$ cat src/rtl/exe_mem_reg.sv
// EX/MEM pipeline register.
// Holds the EX result, store data, destination and memory controls for the memory stage.
// Freezes while a held memory op waits on Ready, and keeps stall statistics for debug.
module exe_mem_reg #(
   parameter int unsigned CNT_W   = 8,
   parameter int unsigned TIMEOUT = 200
) (
   input  logic             clk,
   input  logic             rst,
   input  logic             valid_in,
   input  logic             WB_EN_in,
   input  logic             MEM_R_EN_in,
   input  logic             MEM_W_EN_in,
   input  logic [31:0]      ALU_res_in,
   input  logic [31:0]      Val_Rm_in,
   input  logic [3:0]       Dest_in,
   input  logic             mem_ready,
   output logic             valid,
   output logic             WB_EN,
   output logic             MEM_R_EN,
   output logic             MEM_W_EN,
   output logic [31:0]      ALU_res,
   output logic [31:0]      Val_Rm,
   output logic [3:0]       Dest,
   output logic             freeze,
   output logic [CNT_W-1:0] stall_cnt,
   output logic [31:0]      total_stalls,
   output logic             timeout,
   output logic             protocol_err
);

   localparam logic [CNT_W-1:0] CntMax     = '1;
   localparam logic [CNT_W-1:0] CntOne     = CNT_W'(1);
   // Value of the counter on the edge that makes it reach TIMEOUT
   localparam logic [CNT_W-1:0] TimeoutPre = CNT_W'(TIMEOUT - 1);

   logic             r_valid;
   logic             r_wb_en;
   logic             r_mem_r_en;
   logic             r_mem_w_en;
   logic [31:0]      r_alu_res;
   logic [31:0]      r_val_rm;
   logic [3:0]       r_dest;
   logic [CNT_W-1:0] r_stall_cnt;
   logic [31:0]      r_total_stalls;
   logic             r_timeout;
   logic             r_protocol_err;

   logic             w_mem_op;
   logic             w_freeze;
   logic             w_illegal;

   // Freeze only when a real memory op is held and memory is not ready
   always_comb begin
      w_mem_op  = r_mem_r_en | r_mem_w_en;
      w_freeze  = r_valid & w_mem_op & ~mem_ready;
      w_illegal = valid_in & MEM_R_EN_in & MEM_W_EN_in;
   end

   // Payload and controls: load on advance, hold on freeze; bubbles carry no enables
   always_ff @(posedge clk or negedge rst) begin
      if (!rst) begin
         r_valid    <= 1'b0;
         r_wb_en    <= 1'b0;
         r_mem_r_en <= 1'b0;
         r_mem_w_en <= 1'b0;
         r_alu_res  <= 32'd0;
         r_val_rm   <= 32'd0;
         r_dest     <= 4'd0;
      end else if (!w_freeze) begin
         r_valid    <= valid_in;
         r_wb_en    <= WB_EN_in & valid_in;
         // Simultaneous read and write: the write wins
         r_mem_r_en <= MEM_R_EN_in & valid_in & ~MEM_W_EN_in;
         r_mem_w_en <= MEM_W_EN_in & valid_in;
         r_alu_res  <= ALU_res_in;
         r_val_rm   <= Val_Rm_in;
         r_dest     <= Dest_in;
      end
   end

   // Stall statistics: saturating run length, wrapping total, sticky watchdog
   always_ff @(posedge clk or negedge rst) begin
      if (!rst) begin
         r_stall_cnt    <= '0;
         r_total_stalls <= 32'd0;
         r_timeout      <= 1'b0;
      end else if (w_freeze) begin
         if (r_stall_cnt != CntMax) begin
            r_stall_cnt <= r_stall_cnt + CntOne;
         end
         r_total_stalls <= r_total_stalls + 32'd1;
         if (r_stall_cnt == TimeoutPre) begin
            r_timeout <= 1'b1;
         end
      end else begin
         r_stall_cnt <= '0;
      end
   end

   // Sticky flag for an illegal read+write captured into the register
   always_ff @(posedge clk or negedge rst) begin
      if (!rst) begin
         r_protocol_err <= 1'b0;
      end else if (!w_freeze && w_illegal) begin
         r_protocol_err <= 1'b1;
      end
   end

   // Output mapping
   always_comb begin
      valid        = r_valid;
      WB_EN        = r_wb_en;
      MEM_R_EN     = r_mem_r_en;
      MEM_W_EN     = r_mem_w_en;
      ALU_res      = r_alu_res;
      Val_Rm       = r_val_rm;
      Dest         = r_dest;
      freeze       = w_freeze;
      stall_cnt    = r_stall_cnt;
      total_stalls = r_total_stalls;
      timeout      = r_timeout;
      protocol_err = r_protocol_err;
   end

endmodule

$ cat config.mk
export PLATFORM = asap7
export DESIGN_NAME = exe_mem_reg
export DESIGN_NICKNAME = d
export VERILOG_FILES = /design/src/rtl/exe_mem_reg.sv
export SDC_FILE = /design/constraint.sdc
export NUM_CORES = 1
export LEC_CHECK = 0
export BUFFER_PORTS_ARGS = -buffer_cell BUFx3_ASAP7_75t_R
export CAP_MARGIN = 20
export CORE_ASPECT_RATIO = 1.2
export CORE_UTILIZATION = 45
export CORNER = WC
export DETAILED_ROUTE_END_ITERATION = 10
export GPL_ROUTABILITY_DRIVEN = 1
export PLACE_DENSITY = 0.77
export SLEW_MARGIN = 40
export SYNTH_ARGS = -nofsm -noshare
export SYNTH_HDL_FRONTEND = slang
export SYNTH_SLANG_ARGS = --single-unit
$ cat constraint.sdc
# times in ps, capacitances in fF
create_clock -name clk -period 460 [get_ports clk]
set_clock_uncertainty 15 [all_clocks]
set_input_delay 46 -clock clk [delete_from_list [all_inputs] [get_ports clk]]
set_output_delay 46 -clock clk [all_outputs]
set_load 1 [all_outputs]
==> results of run 1 <==
## cell families (layout without fill, tap and decap cells)
family / Yosys count / after routing / synth area share
xor gates and xnor gates: 19 / 19 / 0.0408
DFF: 114 / 114 / 0.573
AOI/OAI and AO/OA: 99 / 99 / 0.126
other: 1 / 114 / 0.000580
buffers and inverters: 143 / 620 / 0.0935
and+or+nand+nor: 138 / 138 / 0.166
## worst paths after layout
kind                                 startpoint                to  slack (ps)
worst max-delay path            total_stalls[4]  total_stalls[21]         -11
worst min-delay path                   WB_EN_in             WB_EN          13
worst max register to register  total_stalls[4]  total_stalls[21]         -11
worst min register to register          timeout           timeout          71
max in group asynchronous                   rst        ALU_res[5]         242
min in group asynchronous                   rst       ALU_res[26]          13
## power groups by stage
stage / sequential, uW / combinational, uW / clock [uW]
2_1_floorplan: 227 / 64.6 / 0
3_3_place_gp: 224 / 135 / 0
3_5_place_dp: 225 / 136 / 0
4_1_cts: 221 / 168 / 274
5_1_grt: 222 / 187 / 281
6_report: 221 / 179 / 271
## metal layers
| metal | track usage | routed length [um] | vias to the layer above |
|---|---|---|---|
| M1 | - | - | 2617 |
| M2 | 0.200 | 612 | 3599 |
| M3 | 0.250 | 1140 | 460 |
| M4 | 0.0380 | 193 | 131 |
| M5 | 0.0516 | 122 | 0 |
| M6 | 0 | 0 | 0 |
| M7 | 0 | 0 | - |
## worst register-to-register path, stage delays in order, from the launching register on
cell and delay (ps):
DFFASRHQNx1 94, OR4x2 73, OR3x2 57, OR3x2 74, BUFx6f 37, OR3x1 44
XNOR2x2 45
## repair_timing
item | 4_1_cts | 5_1_grt
endpoints found under the hold margin | 136 | 42
setup endpoints to repair | 10 | 12
resized for setup | 4 | 2
hold buffers | 198 | 24
gates cloned | 0 | 2
pin swaps | 3 | 4
setup buffers | 8 | 6
## registers in the layout, summed over array words and instances, names as in the netlist
signal and count:
protocol_err 1, MEM_W_EN 1, MEM_R_EN 1, stall_cnt 8, ALU_res 32, valid 1
timeout 1, WB_EN 1, Dest 4, total_stalls 32, Val_Rm 32
## cells in the final DEF, fill, tap and decap left out, types with 16 or more instances in the layout
master	n
DFFASRHQNx1	114
AO21x1	76
XNOR2x2	17
BUFx2	270
INVx1	117
OR3x1	16
BUFx3	189
TIEHIx1	114
AND2x2	75
BUFx10	19
## per-stage QoR
stage | hold WS, ps | cell area [sq um] | setup TNS [ps] | power [uW]
after floorplan | 2.75 | 80.5 | -270 | 291
after global placement | 65.0 | 101 | -25.4 | 359
after detailed placement | 65.4 | 101 | -54.3 | 361
after CTS | -60.8 | 122 | -38.8 | 663
after global routing | 7.66 | 126 | -120 | 690
final | 12.6 | 126 | -29.1 | 671
## area by class of cell
class	count	share of cell area
well taps	104	0.0241
repair buffers	470	0.308
tie cells	114	0.0396
clock buffers	31	0.0428
inverters	118	0.0412
clock inverters	1	0.000579
multi-input cells	256	0.201
flip-flops and latches	114	0.343
==> flow_metrics.env, run 1 <==
export IMPL_synth_area_per_cell_sq_um=0.147
export IMPL_syn_inst=514
export IMPL_tightest_slew_ps=103
export IMPL_critPathMostFrequentCell="OR3x2"
export IMPL_slowest_delay_ps=94
export IMPL_finalMaxSlewViolations=0
export IMPL_numPortBuffers=189
export IMPL_post_place_ws_ps=-16.5
export IMPL_grt_pass1_wl_um=3180
export IMPL_ios=190
export IMPL_stdcell_count=1208
export IMPL_n_fill_cell=695
export IMPL_status="complete, but fails checks"
export IMPL_p_clk_frac=0.404
export IMPL_cts_made_buffers=17
export IMPL_crit_path_top_delay_cell="DFFASRHQNx1"
export IMPL_synthTopCellsByArea="DFFASRHQNx1 (57%), AO21x1 (8.8%), AND2x2 (8.7%)"
export IMPL_ys_seq_area_frac=0.573
export IMPL_cts_clk_slew_worst_paths_ps=20
export IMPL_die_w_um=13.8
export IMPL_worstSetupEndpointType="flop"
export IMPL_p_leak_uw=1.44
export IMPL_place_detailed_hpwl_um=1310
export IMPL_layout_drive_gt1_share=0.558
export IMPL_arrival_ps=543
export IMPL_crit_required_ps=531
export IMPL_p_comb_frac=0.266
export IMPL_violations="setup timing"
export IMPL_grt_pass1_vias=6751
export IMPL_p_sw_uw=170
export IMPL_antenna_cells=0
export IMPL_power_density_mw_per_mm2=5330
export IMPL_vias=6807
export IMPL_setup_slack_ps=-11.1
export IMPL_drc=0
export IMPL_drt_iter0_drc=98
export IMPL_grt_usage=0.111
export IMPL_routabilityCongestion=0.594
export IMPL_finalHoldViolCount=0
export IMPL_hold_path_class="in2reg"
export IMPL_worstPathCellList="OR4x2 -> OR3x2 -> OR3x2 -> BUFx6f -> OR3x1 -> XNOR2x2"
export IMPL_path_delay_family="simple AND/OR/NAND/NOR gates"
export IMPL_ys_ff_latch=114
export IMPL_ir_drop_mv=2.32
export IMPL_start_util=0.456
export IMPL_fmax_ghz=2.12
export IMPL_final_period_utilization=1.02
export IMPL_die_area_sq_um=224
export IMPL_cap_violations=0
export IMPL_ant_nets=0
export IMPL_cts_sinks=114
export IMPL_dp_cells=934
export IMPL_post_route_min_period_ps=471
export IMPL_pwr_share_seq=0.330
export IMPL_seqCellArea_sq_um=43.2
export IMPL_fin_nets=1166
export IMPL_p_int_uw=500
export IMPL_crit_fanout=7
export IMPL_firstDrtPassIters=4
export IMPL_hold_depth=5
export IMPL_synth_common_cells="INVx1 (118), DFFASRHQNx1 (114), AO21x1 (76)"
export IMPL_ys_async_sr_fraction=1.00
export IMPL_yosys_most_used_dff="DFFASRHQNx1"
export IMPL_wl_per_cell_um=1.71
export IMPL_rsz0062_at_grt="true"
export IMPL_vias_per_cell=5.63
export IMPL_htreeDepth=4
export IMPL_ys_warn_count=1
export IMPL_crit_type="reg2reg"
export IMPL_synth_cell_types=28
export IMPL_grt_overflow_total=0
export IMPL_swShare=0.253
export IMPL_cp_num_cells=6
export IMPL_final_core_util=0.762
export IMPL_cts_tree="built"
export IMPL_clk_latency_ps=120
export IMPL_grt_max_degree=73
export IMPL_synth_top_area_frac=0.573
export IMPL_cp_start_kind="flop"
export IMPL_cts_buffer_depth=2
export IMPL_yosys_cell_count_top_type="INVx1"
export IMPL_area_growth_syn_to_layout_pct=67.0
export IMPL_wl_um=2070
export IMPL_relSlewSlack=0.679
export IMPL_cp_buffers_inverters=1
export IMPL_die_h_um=16.2
export IMPL_multi_input_area_sq_um=25.3
export IMPL_syn_cell_area_sq_um=75.4
export IMPL_setup_viol=5
export IMPL_rr_worst_depth=6
export IMPL_synth_top_cell_by_area="DFFASRHQNx1"
export IMPL_cts_root_buf="BUFx4"
export IMPL_row_count=52
export IMPL_core_region_area_sq_um=165
Power figures use the tool's default switching activity.
==> run 2: changes to the inputs <==
--- a/config.mk
+++ b/config.mk
@@ -12,7 +12,7 @@
 export CORNER = WC
 export DETAILED_ROUTE_END_ITERATION = 10
 export GPL_ROUTABILITY_DRIVEN = 1
-export PLACE_DENSITY = 0.77
+export PLACE_DENSITY = 0.72
 export SLEW_MARGIN = 40
 export SYNTH_ARGS = -nofsm -noshare
 export SYNTH_HDL_FRONTEND = slang
==> run 2 against run 1 <==
Compared with the run above: the flow still finishes with violations (setup timing); design area down 1.7%; clock power is 7.7% lower; clock-buffer cell count fell by 10; hold slack got worse by 1.8 ps; core utilization fell by 1.3 points; sequential share of layout area up 0.61 points; via count shrank 1.3%; largest cell class unchanged; highest routed layer unchanged.
==> flow_metrics.env, run 2 (same netlist as run 1, synthesis figures left out) <==
export IMPL_layout_drive_gt1_share=0.552
export IMPL_finalMaxSlewViolations=0
export IMPL_wl_per_cell_um=1.65
export IMPL_ant_nets=0
export IMPL_cts_made_buffers=17
export IMPL_cap_violations=0
export IMPL_power_density_mw_per_mm2=5180
export IMPL_tightest_slew_ps=181
export IMPL_layout_commonest_cell="BUFx2"
export IMPL_final_period_utilization=1.04
export IMPL_die_h_um=16.2
export IMPL_hold_path_class="in2reg"
export IMPL_htreeDepth=4
export IMPL_dr_max_layer_used="M5"
export IMPL_fmax_ghz=2.10
export IMPL_worstSetupEndpointType="flop"
export IMPL_grt_pass1_vias=6731
export IMPL_arrival_ps=548
export IMPL_status="complete, but fails checks"
export IMPL_ios=190
export IMPL_antenna_cells=0
export IMPL_crit_required_ps=531
export IMPL_drt_iter0_drc=96
export IMPL_totalPowerFinal_uw=642
export IMPL_drc=0
export IMPL_wl_um=1970
export IMPL_fin_tns_setup_ps=-108
export IMPL_row_count=52
export IMPL_grt_pass1_wl_um=3140
export IMPL_start_util=0.456
export IMPL_ir_drop_mv=2.21
export IMPL_dr_wl_m4_um=199
export IMPL_p_leak_uw=1.39
export IMPL_place_detailed_hpwl_um=1280
export IMPL_dpl_cell_area_sq_um=101
export IMPL_cts_root_buf="BUFx4"
export IMPL_critPathLaunch="MEM_W_EN"
export IMPL_die_w_um=13.8
export IMPL_grt_max_degree=50
export IMPL_violations="setup timing"
export IMPL_fin_area_sq_um=124
export IMPL_rsz0062_at_grt="true"
export IMPL_vias=6721
export IMPL_grt_usage=0.108
export IMPL_final_cell_mix="BUFx2 (258), BUFx3 (188), INVx1 (117)"
export IMPL_r2r_start="MEM_W_EN"
export IMPL_cts_tree="built"
export IMPL_relSlewSlack=0.436
export IMPL_numPortBuffers=189
export IMPL_routabilityCongestion=0.563
export IMPL_finalHoldViolCount=0
export IMPL_cts_sinks=114
export IMPL_wl_m2_um=615
export IMPL_grt_overflow_total=0
export IMPL_setup_viol=11
export IMPL_fin_nets=1152
export IMPL_post_route_min_period_ps=477
export IMPL_crit_type="reg2reg"
export IMPL_firstDrtPassIters=4
export IMPL_min_from="WB_EN_in"
export IMPL_dr_wl_m3_um=1050
export IMPL_cts_buffer_depth=2
export IMPL_clk_latency_ps=122
export IMPL_core_region_area_sq_um=165
export IMPL_vias_per_cell=5.63
export IMPL_cts_clk_slew_worst_paths_ps=21
export IMPL_final_core_util=0.749
export IMPL_cp_start_kind="flop"
export IMPL_setup_slack_ps=-16.6
export IMPL_crit_fanout=5
export IMPL_die_area_sq_um=224
export IMPL_area_growth_syn_to_layout_pct=64.1
run 2: cell types whose count changed in the layout (fill, tap and decap cells not counted), sizes merged:
cell | previous run | this run
BUF | 501 | 477
INV | 119 | 129
run 2: layer usage:
metal  up-vias  track usage
M1        2589            -
M2        3548        0.204
M3         465        0.237
M4         119       0.0454
M5           0       0.0411
M6           0            0
M7           -            0
run 2: worst paths after layout:
check,to,slack (ps),cells past startpoint
max in group asynchronous,ALU_res[9],350,5
max reg2reg,total_stalls[29],-17,7
min in group asynchronous,stall_cnt[2],16,5
min,WB_EN,11,5
min reg2reg,timeout,69,1
max,total_stalls[29],-17,7
run 2: worst max-delay path: stages, from the launching register on:
cell and delay, ps:
DFFASRHQNx1 98, AO211x2 50, BUFx3 32, OR3x2 52, OR3x2 69, BUFx6f 35, OR3x1 44, XNOR2x2 45
run 2: report_power, final:
group          internal, uW  switching, uW
combinational          99.5           70.7
clock                   150           99.5
sequential              211           9.57
run 2: layout make-up:
class                   instances  area (sq um)
repair buffers                456          37.1
flip-flops and latches        114          43.2
tie cells                     114          4.99
multi-input cells             256          25.3
inverters                     118          5.26
fillers                       768          41.5
clock buffers                  21          4.02
well taps                     104          3.03
clock inverters                11         0.933
run 2: per-stage QoR:
stage                     std cells  hold slack (ps)  worst slack, ps
final                          1194             10.8            -16.6
after global routing           1194             5.60            -21.0
after CTS                      1166            -62.0            -11.0
after detailed placement        932             65.5            -18.9
after global placement          932             65.0            -13.7
after floorplan                 627             2.75            -34.5
run 2: timing repair:
action,CTS,global route
hold endpoints to repair,122,9
cloned,1,0
hold buffers,196,26
setup endpoints to repair,9,16
pin swaps,5,2
setup buffers,5,2
==> run 3: changes to the inputs <==
--- a/config.mk
+++ b/config.mk
@@ -7,12 +7,14 @@
 export LEC_CHECK = 0
 export BUFFER_PORTS_ARGS = -buffer_cell BUFx3_ASAP7_75t_R
 export CAP_MARGIN = 20
+export CELL_PAD_IN_SITES_DETAIL_PLACEMENT = 0
+export CELL_PAD_IN_SITES_GLOBAL_PLACEMENT = 2
 export CORE_ASPECT_RATIO = 1.2
-export CORE_UTILIZATION = 45
+export CORE_UTILIZATION = 30
 export CORNER = WC
 export DETAILED_ROUTE_END_ITERATION = 10
 export GPL_ROUTABILITY_DRIVEN = 1
-export PLACE_DENSITY = 0.72
+export PLACE_DENSITY = 0.75
 export SLEW_MARGIN = 40
 export SYNTH_ARGS = -nofsm -noshare
 export SYNTH_HDL_FRONTEND = slang
==> run 3 against run 2 <==
Compared with the run above: register-to-register slack improved by 16 ps; setup slack improved by 16 ps; sequential power is essentially flat; die area grew 43%; sequential share of layout area decreased by 0.057 points; combinational power barely moved; design area is 0.16% higher; non-clock buffer count down 3; global-route usage down 3.2 points; the flow still finishes with violations (setup timing); clock power is essentially flat.
==> flow_metrics.env, run 3 (same netlist as run 1, synthesis figures left out) <==
export IMPL_status="complete, but fails checks"
export IMPL_violations="setup timing"
export IMPL_final_period_utilization=1.00
export IMPL_cts_tree="built"
export IMPL_setup_slack_ps=-0.962
export IMPL_die_h_um=19.4
export IMPL_relSlewSlack=0.469
export IMPL_cts_buffer_depth=2
export IMPL_numPortBuffers=189
export IMPL_cts_clk_slew_worst_paths_ps=21
export IMPL_grt_pass1_vias=6790
export IMPL_place_detailed_hpwl_um=1400
export IMPL_hold_depth=5
export IMPL_worstPathCellList="OR4x1 -> OR5x1 -> OR3x2 -> OR5x2 -> XNOR2x1"
export IMPL_grt_overflow_total=0
export IMPL_r2r_start="total_stalls[9]"
export IMPL_dp_cells=958
export IMPL_tightest_slew_ps=170
export IMPL_dpl_cell_area_sq_um=102
export IMPL_ant_nets=0
export IMPL_start_util=0.303
export IMPL_crit_type="reg2reg"
export IMPL_die_w_um=16.5
export IMPL_cts_made_buffers=17
export IMPL_cp_start_kind="flop"
export IMPL_worstSetupEndpointType="flop"
export IMPL_ir_drop_mv=2.25
export IMPL_cts_root_buf="BUFx4"
export IMPL_power_density_mw_per_mm2=5180
export IMPL_grt_max_degree=53
export IMPL_clk_latency_ps=123
export IMPL_rsz0062_at_grt="true"
export IMPL_layout_drive_gt1_share=0.551
export IMPL_min_to="WB_EN"
export IMPL_layout_commonest_cell="BUFx2"
export IMPL_fin_tns_setup_ps=-0.962
export IMPL_rr_worst_depth=5
export IMPL_ios=190
export IMPL_cp_buffers_inverters=0
export IMPL_antenna_cells=0
export IMPL_wl_per_cell_um=1.60
export IMPL_cap_violations=0
export IMPL_path_delay_family="simple AND/OR/NAND/NOR gates"
export IMPL_cts_sinks=114
export IMPL_routabilityCongestion=0.548
export IMPL_fin_nets=1150
export IMPL_post_place_ws_ps=-17.0
export IMPL_grt_pass1_wl_um=3100
export IMPL_slowest_delay_ps=93
export IMPL_finalMaxSlewViolations=0
export IMPL_die_area_sq_um=319
export IMPL_crit_required_ps=532
export IMPL_min_from="WB_EN_in"
export IMPL_vias=6567
export IMPL_wl_um=1940
export IMPL_drt_iter0_drc=86
export IMPL_crit_fanout=6
export IMPL_r2r_end="total_stalls[31]"
export IMPL_setup_viol=1
export IMPL_grt_usage=0.0762
export IMPL_hold_path_class="in2reg"
export IMPL_fin_area_sq_um=124
export IMPL_htreeDepth=4
export IMPL_final_cell_mix="BUFx2 (256), BUFx3 (192), INVx1 (117)"
export IMPL_core_region_area_sq_um=249
export IMPL_crit_path_top_delay_cell="DFFASRHQNx1"
export IMPL_arrival_ps=533
export IMPL_p_leak_uw=1.38
export IMPL_row_count=64
export IMPL_firstDrtPassIters=4
export IMPL_r2r_slack_ps=-1
export IMPL_vias_per_cell=5.40
export IMPL_fmax_ghz=2.17
export IMPL_finalHoldViolCount=0
export IMPL_drc=0
export IMPL_area_growth_syn_to_layout_pct=64.4
export IMPL_stdcell_count=1216
export IMPL_post_route_min_period_ps=461
-- run 3: cell count changes in the layout (fill, tap and decap cells not counted), moves of 2 or more --
cell    before  now
BUFx3      188  192
INVx3        4    2
BUFx2      258  256
BUFx6f       5    3
-- run 3: metrics by stage --
stage                util  total power (uW)  hold slack [ps]
floorplan               -               291             2.75
global placement    0.409               361             65.0
detailed placement  0.409               363             64.5
CTS                 0.490               645            -61.3
global route        0.498               667             4.41
finish              0.498               642             9.83
-- run 3: how the worst max path moves through the flow --
stage,cells past startpoint,end,start,slack [ps]
finish,5,total_stalls[31],total_stalls[9],-1
floorplan,6,total_stalls[29],total_stalls[10],-35
global placement,6,total_stalls[26],total_stalls[12],-12
global route,5,total_stalls[31],total_stalls[9],-11
detailed placement,6,total_stalls[26],total_stalls[12],-17
CTS,5,total_stalls[31],total_stalls[9],-3
-- run 3: final cells by class --
| cell class | count | area, sq um |
|---|---|---|
| clock buffers | 22 | 4.10 |
| inverters | 118 | 5.21 |
| fillers | 1325 | 125 |
| well taps | 128 | 3.73 |
| flip-flops and latches | 114 | 43.2 |
| multi-input cells | 257 | 25.4 |
| tie cells | 114 | 4.99 |
| clock inverters | 10 | 0.904 |
| repair buffers | 453 | 36.4 |
-- run 3: power breakdown --
part / total (uW) / switching (uW) / leakage, uW / internal (uW)
logic: 170 / 70.0 / 1.00 / 98.6
clock network: 252 / 100 / 0.0981 / 152
registers: 221 / 9.34 / 0.276 / 211
-- run 3: timing repair --
item                                    in CTS  in global routing
endpoints found under the setup margin       8                 27
setup buffers                                2                  1
pin swaps                                    3                  1
hold buffers                               199                 23
gates cloned                                 1                  0
hold endpoints to repair                   124                 10
-- run 3: layer usage --
layer | track usage | vias up | wire (um)
M7 | 0 | - | 0
M6 | 0 | 0 | 0
M5 | 0.0282 | 0 | 102
M4 | 0.0323 | 122 | 172
M3 | 0.173 | 341 | 1050
M2 | 0.136 | 3515 | 621
M1 | - | 2589 | -
-- run 3: tightest hold or removal path: stages --
cell    delay [ps]
BUFx2           23
BUFx3           24
BUFx2           26
AND3x1          21
AO21x1          28
